`config.mk`:
```
export PLATFORM = ihp-sg13g2
export DESIGN_NAME = ym3438_pcm_acc
export DESIGN_NICKNAME = d
export VERILOG_FILES = /design/src/rtl/ym3438_pkg.sv /design/src/rtl/ym3438_pcm_fifo.sv /design/src/rtl/ym3438_pcm_acc.sv
export SDC_FILE = /design/constraint.sdc
export NUM_CORES = 1
export LEC_CHECK = 0
export BUFFER_PORTS_ARGS = -buffer_cell sg13g2_buf_1
export CORE_AREA = 20 20 226 229
export CTS_BUF_LIST = sg13g2_buf_4 sg13g2_buf_8 sg13g2_buf_16
export DETAILED_ROUTE_END_ITERATION = 8
export DIE_AREA = 0 0 246 249
export PLACE_DENSITY = 0.74
export SYNTH_ARGS = -nofsm -noshare
export SYNTH_HDL_FRONTEND = slang
export SYNTH_HIERARCHICAL = 1
export SYNTH_SLANG_ARGS = --single-unit
```
`constraint.sdc`:
```
create_clock -name MCLK -period 5 [get_ports MCLK]
set_clock_uncertainty 0.15 [all_clocks]
set_input_delay 0.25 -clock MCLK [delete_from_list [all_inputs] [get_ports MCLK]]
set_output_delay 0.25 -clock MCLK [all_outputs]
set_load 0.01 [all_outputs]
```
`src/rtl/ym3438_pkg.sv`:
```
// ym3438_pkg: shared constants, sample type and arithmetic helpers for the ym3438 PCM path.
package ym3438_pkg;

    localparam logic [8:0] ZERO_LEVEL = 9'h100;

    typedef struct packed {
        logic signed [15:0] l;
        logic signed [15:0] r;
    } stereo_t;

    function automatic logic signed [8:0] to_signed9(input logic [8:0] x);
        return $signed(x ^ ZERO_LEVEL);
    endfunction

    function automatic logic signed [20:0] shl21(input logic signed [14:0] x, input int unsigned sh);
        logic signed [20:0] v;
        v = 21'(x);
        return v <<< sh;
    endfunction

    function automatic logic signed [15:0] sat_shift16(input logic signed [14:0] x, input int unsigned sh);
        logic signed [20:0] v;
        v = shl21(x, sh);
        return (v > 21'sd32767) ? 16'sh7fff : (v < -21'sd32768) ? 16'sh8000 : v[15:0];
    endfunction

    function automatic logic sat_hit(input logic signed [14:0] x, input int unsigned sh);
        logic signed [15:0] q;
        q = sat_shift16(x, sh);
        return shl21(x, sh) != 21'(q);
    endfunction

endpackage

```
`src/rtl/ym3438_pcm_fifo.sv`:
```
// ym3438_pcm_fifo: synchronous FIFO of stereo samples; while empty the head
// output keeps showing the last popped sample.
module ym3438_pcm_fifo
    import ym3438_pkg::*;
#(
    parameter int unsigned DEPTH = 4
) (
    input  logic    i_clk,
    input  logic    i_rst_n,
    input  logic    i_push,
    input  stereo_t i_data,
    input  logic    i_pop,
    output logic    o_full,
    output logic    o_empty,
    output stereo_t o_data
);

    localparam int unsigned AW = $clog2(DEPTH);

    stereo_t     r_mem [DEPTH];
    stereo_t     r_last;
    logic [AW:0] r_wr;
    logic [AW:0] r_rd;
    logic        w_push;
    logic        w_pop;

    assign o_empty = r_wr == r_rd;
    assign o_full  = (r_wr[AW] != r_rd[AW]) && (r_wr[AW-1:0] == r_rd[AW-1:0]);
    assign w_pop   = i_pop && !o_empty;
    // a pop in the same cycle frees the slot a full FIFO needs for the push
    assign w_push  = i_push && (!o_full || w_pop);
    assign o_data  = o_empty ? r_last : r_mem[r_rd[AW-1:0]];

    always_ff @(posedge i_clk or negedge i_rst_n) begin
        if (!i_rst_n) begin
            r_wr   <= '0;
            r_rd   <= '0;
            r_last <= '0;
        end else begin
            if (w_push) r_wr <= r_wr + (AW+1)'(1);
            if (w_pop) begin
                r_rd   <= r_rd + (AW+1)'(1);
                r_last <= r_mem[r_rd[AW-1:0]];
            end
        end
    end

    always_ff @(posedge i_clk) begin
        if (w_push) r_mem[r_wr[AW-1:0]] <= i_data;
    end

endmodule

```
`src/rtl/ym3438_pcm_acc.sv`:
```
// ym3438_pcm_acc: sums each sync-framed run of MOL/MOR slots into saturated
// 16-bit stereo PCM and queues the frames for a valid/ready audio sink.
module ym3438_pcm_acc
    import ym3438_pkg::*;
#(
    parameter int unsigned FRAME_SLOTS = 24,
    parameter int unsigned SHIFT       = 2,
    parameter int unsigned FIFO_DEPTH  = 4
) (
    input  logic               MCLK,
    input  logic               IC,
    input  logic               c1,
    input  logic               sync,
    input  logic [8:0]         MOL,
    input  logic [8:0]         MOR,
    input  logic               pcm_ready,
    input  logic               ovf_clr,
    output logic               pcm_valid,
    output logic signed [15:0] pcm_l,
    output logic signed [15:0] pcm_r,
    output logic               ovf,
    output logic               clip,
    output logic               locked
);

    localparam int unsigned CW = $clog2(FRAME_SLOTS);

    logic [CW-1:0]      r_cnt;
    logic signed [14:0] r_acc_l;
    logic signed [14:0] r_acc_r;
    logic               r_locked;
    logic               r_push;
    logic               r_ovf;
    logic               r_clip;
    stereo_t            r_res;
    stereo_t            w_head;
    logic signed [8:0]  w_sl;
    logic signed [8:0]  w_sr;
    logic signed [15:0] w_ql;
    logic signed [15:0] w_qr;
    logic               w_close;
    logic               w_sat;
    logic               w_full;
    logic               w_empty;
    logic               w_drop;

    assign w_sl    = to_signed9(MOL);
    assign w_sr    = to_signed9(MOR);
    assign w_close = c1 && r_locked && (sync || r_cnt == CW'(FRAME_SLOTS - 1));
    assign w_ql    = sat_shift16(r_acc_l, SHIFT);
    assign w_qr    = sat_shift16(r_acc_r, SHIFT);
    assign w_sat   = sat_hit(r_acc_l, SHIFT) || sat_hit(r_acc_r, SHIFT);
    assign w_drop  = r_push && w_full && !(pcm_valid && pcm_ready);

    always_ff @(posedge MCLK or negedge IC) begin
        if (!IC) begin
            r_cnt    <= '0;
            r_acc_l  <= '0;
            r_acc_r  <= '0;
            r_locked <= 1'b0;
            r_push   <= 1'b0;
            r_res    <= '0;
            r_ovf    <= 1'b0;
            r_clip   <= 1'b0;
        end else begin
            r_push <= w_close;
            r_ovf  <= w_drop || (r_ovf && !ovf_clr);
            r_clip <= (w_close && w_sat) || (r_clip && !ovf_clr);
            if (w_close) r_res <= {w_ql, w_qr};
            // the current slot starts the next frame, whether closed by sync or by count
            if (c1 && (sync || w_close)) begin
                r_locked <= 1'b1;
                r_acc_l  <= 15'(w_sl);
                r_acc_r  <= 15'(w_sr);
                r_cnt    <= '0;
            end else if (c1 && r_locked) begin
                r_acc_l <= r_acc_l + 15'(w_sl);
                r_acc_r <= r_acc_r + 15'(w_sr);
                r_cnt   <= r_cnt + CW'(1);
            end
        end
    end

    ym3438_pcm_fifo #(.DEPTH(FIFO_DEPTH)) u_fifo (
        .i_clk   (MCLK),
        .i_rst_n (IC),
        .i_push  (r_push),
        .i_data  (r_res),
        .i_pop   (pcm_ready),
        .o_full  (w_full),
        .o_empty (w_empty),
        .o_data  (w_head)
    );

    assign pcm_valid = !w_empty;
    assign pcm_l     = w_head.l;
    assign pcm_r     = w_head.r;
    assign ovf       = r_ovf;
    assign clip      = r_clip;
    assign locked    = r_locked;

endmodule

```
==> Word-level counts from Yosys, hierarchy flattened <==
Memory sizes are Yosys's and may differ from the RTL's.
Index checks and enable logic that the tools add are counted.
W data, S select, Z words.
{ "word_totals": {"out_inout_bits": 36, "in_bits": 24, "mem_count": 1, "wordCells": 66, "mem_bits_rw": 128, "reg_bits": 109} }
{ "memory_table": {"columns": ["memory", "depth", "word_bits", "rd", "rd_clocked_by_memory_dff", "write_ports", "line", "rtl"], "rows": [
  ["u_fifo.r_mem", 4, 32, 1, 0, 1, "ym3438_pcm_fifo.sv:20", "stereo_t r_mem [DEPTH];"]
]} }
{ "classes": {"n_reduce_logical": 22, "eq_ne": 6, "mux": 13, "magnitude_cmp": 4, "addsub": 5, "n_bitwise": 2} }
{ "op_table": {"columns": ["operator", "count"], "rows": [
  ["$mux W16", 4],
  ["$mux W15", 4],
  ["$gt A17 B16 Y1 const B", 2],
  ["$lt A17 B16 Y1 const B", 2],
  ["$ne A17 B16 Y1", 2],
  ["$mux W32", 1],
  ["$add A15 B9 Y15", 2],
  ["$logic_and A1 B1 Y1", 11],
  ["$mux W5", 2],
  ["$add A3 B1 Y3 const B", 2],
  ["$logic_or A1 B1 Y1", 6],
  ["$add A5 B1 Y5 const B", 1],
  ["$eq A5 B5 Y1 const B", 1],
  ["$logic_not A1 Y1", 4],
  ["$eq A3 B3 Y1", 1],
  ["$eq A2 B2 Y1", 1],
  ["$mux W1", 2],
  ["$not A1 Y1", 2],
  ["$reduce_bool A2 Y1", 1],
  ["$ne A1 B1 Y1", 1]
]} }

==> Logic depth before layout (Yosys ltp) <==
Gate-level depths: netlist (run 1).
{ "depth": {"depth_word": 7, "depth_mapped": 11, "ltp_nobuf": 9} }

==> By module <==
Netlist (run 1), hierarchy kept.
{ "modules_own_cells": {"columns": ["module", "area_each_um2", "seq_area_each_um2", "instances", "cells_per_inst"], "rows": [
  ["ym3438_pcm_fifo", 14045.3, 8132.1, 1, 450],
  ["ym3438_pcm_acc", 8563.2, 3380.2, 1, 633]
]} }

==> Least setup slack after synthesis (run 1) <==
Ideal clock, no wire load.
{ "synth_path": {"path_type": "input-to-reg", "from": "input port MOR[3]", "to": "register r_acc_r[14]", "path_buffers": 2, "path_stages": 10, "t_arrival_ns": 1.492, "setup_time_ns": 0.117, "slack_ns": 3.241, "t_required_ns": 4.733, "path_cell_list": "buf_1 o21ai_1 a221oi_1 buf_2 nor4_2 nor3_2 nand4_1 nor4_1 nand2b_1 a21o_1"} }
{ "synth_between": {"elab_chain_len": 3} }
{ "synth_rtl": {"columns": ["element", "line", "rtl"], "rows": [
  ["from (decl)", "ym3438_pcm_acc.sv:15", "input logic [8:0] MOR,"],
  ["$add A15 B9 Y15", "ym3438_pcm_acc.sv:78", "r_acc_r <= r_acc_r + 15'(w_sr);"],
  ["$mux W15", "ym3438_pcm_acc.sv:76", "end else if (c1 && r_locked) begin"],
  ["$mux W15", "ym3438_pcm_acc.sv:71", "if (c1 && (sync || w_close)) begin"],
  ["to (signal assigned)", "ym3438_pcm_acc.sv:74", "r_acc_r <= 15'(w_sr);"],
  ["to (signal assigned)", "ym3438_pcm_acc.sv:78", null],
  ["to (decl)", "ym3438_pcm_acc.sv:30", "logic signed [14:0] r_acc_r;"]
]} }
No other way between the ends. The select of a mux whose other input is x is not followed.
A chain may end at the register's enable or synchronous reset.

==> Worst setup path after layout (run 1) <==
{ "layout_path": {"from": "register u_fifo.r_rd[0]", "to": "output port pcm_r[3]"} }
{ "layout_between": {"elab_chain_len": 2, "word_cells_on_any_way": 3, "classes_between": "1 x eq/ne; 1 x mux; 1 x memory"} }
{ "layout_rtl": {"columns": ["element", "line", "rtl"], "rows": [
  ["from (decl)", "ym3438_pcm_fifo.sv:23", "logic [AW:0] r_rd;"],
  ["from (signal assigned)", "ym3438_pcm_fifo.sv:42", "r_rd <= r_rd + (AW+1)'(1);"],
  ["$mem_v2 Z4 W32 or $eq A3 B3 Y1 (tied branches)", null, null],
  ["$mux W32 *", "ym3438_pcm_fifo.sv:32", "assign o_data = o_empty ? r_last : r_mem[r_rd[AW-1:0]];"],
  ["to (decl)", "ym3438_pcm_acc.sv:20", "output logic signed [15:0] pcm_r,"]
]} }
Mark *: on every way between the ends. The rest lies on a longest branch, timed or not.

==> out/summary.txt, run 1 <==
Via count -> 8401
Post-route clock period utilization -> 0.498
CP Capture Type -> output pin
Cell family with the largest share of critical-path delay -> buffers and inverters
Buffer count from post-CTS setup fixing -> 0
RSZ-0062 raised after global routing -> no
Clock root buffer -> buf_8
Final wirelength -> 36.6 mm
Worst Tran Pin Value -> 0.517 ns
Reg clk slew, reported paths -> 0.02 ns
Setup TNS -> 0 ns
Commonest non-fill, non-tap cells in the layout -> dfrbpq_1, mux2_1, buf_1
Fin. max-slew vios -> 0
Vias in the first global route -> 8670
IO Pins -> 60
Die area -> 61300 um^2
Crit start category -> flop
Post-synth top area cell -> dfrbpq_1
Synth top area share -> 0.509
Hold buffer count at CTS -> 0
Clock Tree Buf Depth -> 3
Worst path required time -> 4.60 ns
Final GP Congestion -> 0.511
Multi-input logic area -> 9460 um^2
# rows -> 54
Critical Path, Cell by Cell -> buf_1, buf_1, buf_1, mux4_1, mux2_1, buf_1
CP bufs+invs -> 4
Drt initial violations -> 390
CTS tree -> built
Hpwl dp -> 27.5 mm
Width of the die -> 246 um
Synth area leaders -> dfrbpq_1, mux2_1, mux4_1, o21ai_1, buf_16
Commonest non-fill, non-tap cell in the layout -> dfrbpq_1
Rel. slew slack -> 0.794
Cell Count Post-Placement -> 1272
Synth-to-Final Area Change -> 10.6%
PostCTS Resize Cnt -> 0
Pre-antenna DRT Iters -> 4
Wire per inst -> 27.9 um
# fillers -> 2065
Sequential element share of the synthesized area -> 0.509
Area after DPL -> 23300 um^2
Initial Utilization -> 0.539
Util after Layout -> 0.596
DRC viols -> 0
Total CTS buffers -> 39
Tap Cells -> 0
Status -> finished clean
Syn. warnings -> 4
Fin cells -> 1314
Gr ovfl total -> 0
Initial antenna violation count -> 0
Largest net degree at the start of global routing -> 9
First-pass GRT wire length -> 58.0 mm
CP dominant cell by count -> buf_1
Storage element area -> 11500 um^2
Final hold violations -> 0
Worst skew pair latency -> 0.29 ns
Max Cap Viol -> 0
Leakage Power -> 1220 nW
Avg Cell Area, Syn -> 20.9 um^2
Final nets -> 1337
WP data arrival -> 2.09 ns
Post-route cell area -> 25000 um^2
Tmin final -> 2.49 ns
Max-fanout violation count -> 0
CTS Sinks -> 235
Max stage delay on crit path -> 0.35 ns
Routed Antenna Nets -> 0
CP max stage cell -> buf_1
Core Region -> 41900 um^2
Die height -> 249 um
Buffers on Ports -> 59
Pwr dens -> 309 nW/um^2
Ratio of routed vias to standard cells -> 6.39
Crit Path Max Fanout -> 7
Final setup viols -> 0
Cells after Synth -> 1083
Setup Crit Path Kind -> reg -> out
GRT Util Overall -> 0.0789
Worst IR Drop VDD -> 5.64 mV
Hold/Removal Path Class -> in -> reg
#FFs+latches synth -> 235
Yosys cell types -> 37
# diodes -> 0
Max H-tree Level -> 3
Layout cell share with drive strength beyond 1 -> 0.0365
Netlist Area Pre-Place -> 22600 um^2
Fmax -> 402 MHz
==> metrics by stage <==
| step | setup WS (ns) | power (W) | hold WS, ns |
|---|---|---|---|
| after floorplan | 3.24 | 0.00564 | 0.116 |
| after global placement | 2.78 | 0.00604 | 0.127 |
| final | 2.51 | 0.00772 | 0.0389 |
| after detailed placement | 2.71 | 0.00610 | 0.132 |
| after global routing | 2.33 | 0.00807 | 0.0139 |
| after CTS | 2.46 | 0.00776 | 0.0114 |
==> layer usage <==
layer | global-route usage | wire, um | vias to the layer above
Metal1 | - | - | 4449
Metal2 | 0.193 | 18900 | 3786
Metal5 | 0 | 0 | -
Metal4 | 0.000432 | 780 | 0
Metal3 | 0.130 | 16900 | 166
==> path summary, 6_finish.rpt <==
kind	startpoint	to	slack [ns]	depth (start not counted)
max in group asynchronous	IC	u_fifo/r_rd[2]	3.66	5
setup reg to reg	u_fifo/r_rd[1]	u_fifo/r_mem[1][9]	2.65	7
setup / recovery	u_fifo/r_rd[0]	pcm_r[3]	2.51	6
hold / removal	ovf_clr	ovf	0.04	2
hold reg to reg	r_res[1]	r_res[1]	0.13	2
min in group asynchronous	IC	r_acc_r[2]	0.07	1
==> report_power, final <==
group / internal [W] / switching (W)
Sequential: 0.00359 / 0.000371
Clock: 0.00109 / 0.000555
Combinational: 0.00120 / 0.000919
Total: 0.00587 / 0.00184
==> synth_stat cells <==
master    number
a21oi_2        1
a21o_2         1
nand3b_1       6
nor2b_1        2
buf_16        13
inv_1         38
tiehi          1
nand3_1       24
xnor2_1        8
buf_4          3
nor3_2         2
mux4_1        32
xor2_1         2
and3_1         7
nand2b_1       7
and3_2         1
and2_1         9
nor3_1        17
a21o_1        26
a221oi_1      12
nor4_2         1
or4_1          2
or2_1         10
nor4_1         9
buf_2          7
a22oi_1       20
mux2_1       209
or3_1          3
nor2_1        57
o21ai_1      131
buf_1         67
nand2_1       59
and4_1         4
dfrbpq_1     235
buf_8         10
a21oi_1       37
nand4_1       10
==> sequential cells by signal, summed over array words and instances, names as in the netlist, 3 cells and up <==
| signal | cells |
|---|---|
| r_acc_l | 15 |
| r_res | 30 |
| u_fifo/r_last | 32 |
| u_fifo/r_mem | 128 |
| r_acc_r | 15 |
| r_cnt | 5 |
| u_fifo/r_wr | 3 |
| u_fifo/r_rd | 3 |
==> kinds of logic after synthesis <==
kind of cell           synth area share
buffers and inverters            0.0719
other                          0.000321
AND/OR/NAND/NOR                  0.0899
XOR/XNOR                        0.00642
flip-flops                        0.509
multiplexers                      0.222
AO/OA/AOI/OAI                     0.101
==> cell type report <==
| cell class | count | area share |
|---|---|---|
| Clock buffer | 42 | 0.0684 |
| Inverter | 38 | 0.00827 |
| Multi-Input combinational cell | 709 | 0.379 |
| Sequential cell | 235 | 0.461 |
| Tie cell | 128 | 0.0372 |
| Timing Repair Buffer | 162 | 0.0470 |
Note: power is estimated with default switching activity, not from simulation.
==> run 2: changes to the inputs <==
- PLACE_DENSITY: 0.74 -> 0.77
- clock period: 5 -> 2.05 ns (I/O delays scaled with it)
==> out/summary.txt, run 2 (synthesis results as in run 1) <==
Status -> finished clean
GRT Util Overall -> 0.0806
Max-fanout violation count -> 0
DRC viols -> 0
Routed Antenna Nets -> 0
WP data arrival -> 2.03 ns
Final nets -> 1380
Final setup viols -> 0
Util after Layout -> 0.612
RSZ-0062 raised after global routing -> yes
Synth-to-Final Area Change -> 13.4%
Area after DPL -> 23500 um^2
Worst path required time -> 2.04 ns
CTS tree -> built
Reg clk slew, reported paths -> 0.02 ns
Final wirelength -> 37.6 mm
Worst IR Drop VDD -> 7.22 mV
Tmin final -> 2.04 ns
Buffers on Ports -> 59
Total CTS buffers -> 39
Largest register FFs -> 128
Final worst setup slack -> 0.0113 ns
First-pass GRT wire length -> 59.7 mm
Setup WS pre-CTS -> 0.104 ns
Largest net degree at the start of global routing -> 9
Fin cells -> 1357
Hpwl dp -> 28.1 mm
Max stage delay on crit path -> 0.35 ns
# rows -> 54
Gr ovfl total -> 0
Final hold violations -> 0
Clock Tree Buf Depth -> 3
Fin. max-slew vios -> 0
Final hold slack -> 0.0222 ns
Width of the die -> 246 um
Max H-tree Level -> 3
Worst skew pair latency -> 0.29 ns
Cell Count Post-Placement -> 1290
Leakage Power -> 1200 nW
Die area -> 61300 um^2
Crit start category -> primary input
Post-route clock period utilization -> 0.994
Core Region -> 41900 um^2
CP bufs+invs -> 4
Cell family with the largest share of critical-path delay -> compound AO/OA/AOI/OAI gates
CP max stage cell -> dlygate4sd3_1
Max Cap Viol -> 0
DR WL Metal4 -> 769 um
Drt initial violations -> 463
Worst Tran Pin Value -> 0.456 ns
CTS Sinks -> 235
Final GP Congestion -> 0.504
Initial antenna violation count -> 0
Crit Path Max Fanout -> 7
Fmax -> 491 MHz
Rel. slew slack -> 0.818
Clock root buffer -> buf_8
Pre-antenna DRT Iters -> 4
CP Capture Type -> flop
Critical Path, Cell by Cell -> dlygate4sd3_1, buf_1, a21o_2, a21oi_2, a221oi_1, buf_1, nor4_2, o21ai_1, buf_1, nor2_1, mux2_1, a221oi_1
IO Pins -> 60
Commonest non-fill, non-tap cell in the layout -> dfrbpq_1
Post-route cell area -> 25600 um^2
Metal2 WL -> 20.1 mm
Vias in the first global route -> 9034
Routed wl Metal3 -> 16.7 mm
Hold/Removal Path Class -> in -> reg
Ratio of routed vias to standard cells -> 6.43
Commonest non-fill, non-tap cells in the layout -> dfrbpq_1, mux2_1, buf_1
Via count -> 8721
CP dominant cell by count -> buf_1
# diodes -> 0
Tap Cells -> 0
Wire per inst -> 27.7 um
Setup Crit Path Kind -> in -> reg
Initial Utilization -> 0.539
Pwr dens -> 740 nW/um^2
Die height -> 249 um
Layout cell share with drive strength beyond 1 -> 0.0545
run 2: cell types whose count changed in the layout (fill, tap and decap cells not counted), sizes merged:
cell | before | now
buf | 204 | 226
dlygate4sd3 | 0 | 21
run 2: worst reg2reg max path: cells and delay by family (launching register included):
| kind | cells | stage delay (ns) |
|---|---|---|
| flip-flops | 1 | 0.23 |
| AO/OA/AOI/OAI | 3 | 0.70 |
| buffers and inverters | 2 | 0.28 |
| AND/OR/NAND/NOR | 4 | 0.30 |
| multiplexers | 1 | 0.13 |
run 2: routing by layer:
layer   GRT usage  part of all wire
Metal2      0.200              0.53
Metal3      0.130              0.44
Metal4          0             0.020
Metal5          0            0.0015
run 2: final timing paths:
kind / start / endpoint / slack [ns] / cells past startpoint
worst max register to register: r_acc_r[2] / r_acc_r[12] / 0.12 / 10
min in group asynchronous: IC / r_res[6] / 0.14 / 1
worst min register to register: u_fifo/r_wr[2] / u_fifo/r_wr[2] / 0.14 / 1
worst min-delay path: c1 / r_res[18] / 0.02 / 4
max in group asynchronous: IC / r_cnt[2] / 1.06 / 4
worst max-delay path: MOR[0] / r_acc_r[12] / 0.01 / 12
run 2: area by class of cell:
class	count	area, um^2
clock buffer	42	1710
tie	128	929
inverter	38	207
fill	1991	16300
timing repair buffer	205	1800
multi-input combinational	709	9490
sequential	235	11500
run 2: power by group:
group / internal (W) / switching (W)
Combinational: 0.00302 / 0.00232
Sequential: 0.00875 / 0.000892
Clock: 0.00266 / 0.00133
Total: 0.0144 / 0.00454
run 2: what timing repair did:
action                                 4_1_cts  5_1_grt
setup buffers                                0        4
hold buffers                                21        0
resized for setup                            0        8
endpoints found under the hold margin       23        0
setup endpoints to repair                    0       20
run 2: per-stage QoR:
stage	power, W	TNS [ns]
2_1_floorplan	0.0138	0
3_3_place_gp	0.0148	0
3_5_place_dp	0.0150	0
5_1_grt	0.0198	-0.0493
6_report	0.0190	0
4_1_cts	0.0190	0
==> run 3: changes to the inputs <==
- CTS_CLUSTER_SIZE: unset -> 8
- MAX_ROUTING_LAYER: unset -> Metal4
- PLACE_DENSITY: 0.77 -> 0.74
- clock period: 2.05 -> 2.35 ns (I/O delays scaled with it)
==> out/summary.txt, run 3 (synthesis results as in run 1) <==
Largest register FFs -> 128
Fin. max-slew vios -> 0
CTS tree -> built
Final hold violations -> 0
Post-route clock period utilization -> 0.925
Status -> finished clean
# fillers -> 2035
Storage element area -> 11500 um^2
Setup TNS -> 0 ns
Final setup viols -> 0
Tap Cells -> 0
CP Capture Type -> output pin
RR Startpoint -> u_fifo/r_rd[1]
Final wirelength -> 36.8 mm
Initial antenna violation count -> 0
First-pass GRT wire length -> 59.5 mm
Max H-tree Level -> 3
Rel. slew slack -> 0.823
Final hold slack -> 0.0202 ns
Worst Tran Pin Value -> 0.444 ns
PostCTS Resize Cnt -> 0
Buffers on Ports -> 59
Hold/Removal Path Class -> in -> reg
Drt initial violations -> 324
Worst skew pair latency -> 0.29 ns
Crit Path Max Fanout -> 8
Clock root buffer -> buf_8
RSZ-0062 raised after global routing -> no
Leakage Power -> 1210 nW
Core Region -> 41900 um^2
Final nets -> 1362
Width of the die -> 246 um
Worst r2r dst -> u_fifo/r_mem[0][7]
Gr busiest metal -> Metal2
Final GP Congestion -> 0.619
IO Pins -> 60
Setup Crit Path Kind -> reg -> out
Via count -> 8530
Worst reg-to-reg path cell count -> 7
Routed Antenna Nets -> 0
CTS Sinks -> 235
WHS Endpoint -> r_cnt[3]
Total CTS buffers -> 39
Reg clk slew, reported paths -> 0.03 ns
WP data arrival -> 1.91 ns
Max Cap Viol -> 0
Hpwl dp -> 27.5 mm
GRT Metal3 Usage -> 0.131
Initial Utilization -> 0.539
Die area -> 61300 um^2
Crit start category -> flop
Reg2Reg Setup Slack -> 0.33 ns
Worst path required time -> 2.08 ns
GRT Util Overall -> 0.111
Wire per inst -> 27.5 um
Synth-to-Final Area Change -> 12.1%
# rows -> 54
Commonest non-fill, non-tap cells in the layout -> dfrbpq_1, mux2_1, buf_1
Worst IR Drop VDD -> 9.71 mV
Max-fanout violation count -> 0
Die height -> 249 um
Hold Crit Start -> sync
Fmax -> 460 MHz
Grt Metal2 use -> 0.197
Vias in the first global route -> 9042
Pre-antenna DRT Iters -> 4
GRT Metal4 Usage -> 0.000360
Tmin final -> 2.17 ns
Gr ovfl total -> 0
Commonest non-fill, non-tap cell in the layout -> dfrbpq_1
Layout cell share with drive strength beyond 1 -> 0.0411
Ratio of routed vias to standard cells -> 6.37
Clock Tree Buf Depth -> 3
Pwr dens -> 649 nW/um^2
DRC viols -> 0
Multi-input logic area -> 9460 um^2
# diodes -> 0
Hold-critical path depth -> 3
Largest net degree at the start of global routing -> 9
[run 3: how the worst max path moves through the flow]
| stage | start | to | slack (ns) | cells past startpoint |
|---|---|---|---|---|
| floorplan | r_acc_r[0] | r_acc_r[14] | 0.59 | 11 |
| global placement | MOR[0] | r_acc_r[10] | 0.46 | 11 |
| detailed placement | r_acc_r[0] | r_acc_r[10] | 0.40 | 10 |
| CTS | u_fifo/r_rd[1] | pcm_r[10] | 0.08 | 7 |
| global route | u_fifo/r_rd[0] | pcm_r[9] | 0.03 | 7 |
| finish | u_fifo/r_rd[0] | pcm_r[10] | 0.18 | 7 |
[run 3: layer usage]
| metal | wire length (um) | vias to the layer above |
|---|---|---|
| Metal5 | 0 | - |
| Metal4 | 632 | 0 |
| Metal3 | 16800 | 130 |
| Metal2 | 19400 | 3906 |
| Metal1 | - | 4494 |
[run 3: layout make-up]
class / count / area share
multi-input cells: 709 / 0.373
clock buffers: 42 / 0.0674
tie cells: 128 / 0.0366
inverters: 38 / 0.00816
flip-flops and latches: 235 / 0.454
repair buffers: 187 / 0.0605
[run 3: power breakdown]
part	switching (W)	total [W]	internal, W
combinational	0.00197	0.00455	0.00258
clock	0.00118	0.00349	0.00232
sequential	0.000772	0.00840	0.00763
total	0.00392	0.0164	0.0125
[run 3: stage by stage]
stage	utilization	power [W]	setup WS, ns	cell area (um^2)	cells
detailed placement	0.557	0.0130	0.401	23300	1278
CTS	0.604	0.0166	0.0807	25300	1338
finish	0.605	0.0164	0.176	25400	1339
floorplan	-	0.0120	0.593	23500	1210
global route	0.605	0.0172	0.0263	25400	1339
global placement	0.557	0.0129	0.455	23300	1278
[run 3: timing repair]
item / CTS / global route
setup buffers: 0 / 1
endpoints found under the hold margin: 19 / 0
hold buffers: 18 / 0
setup endpoints to repair: 0 / 8
[run 3: worst max-delay path, stage by stage (launching register included)]
cell	delay, ns
dfrbpq_1	0.29
xnor2_1	0.20
nand3b_1	0.22
buf_1	0.21
buf_2	0.19
buf_1	0.21
mux2_1	0.18
buf_1	0.10
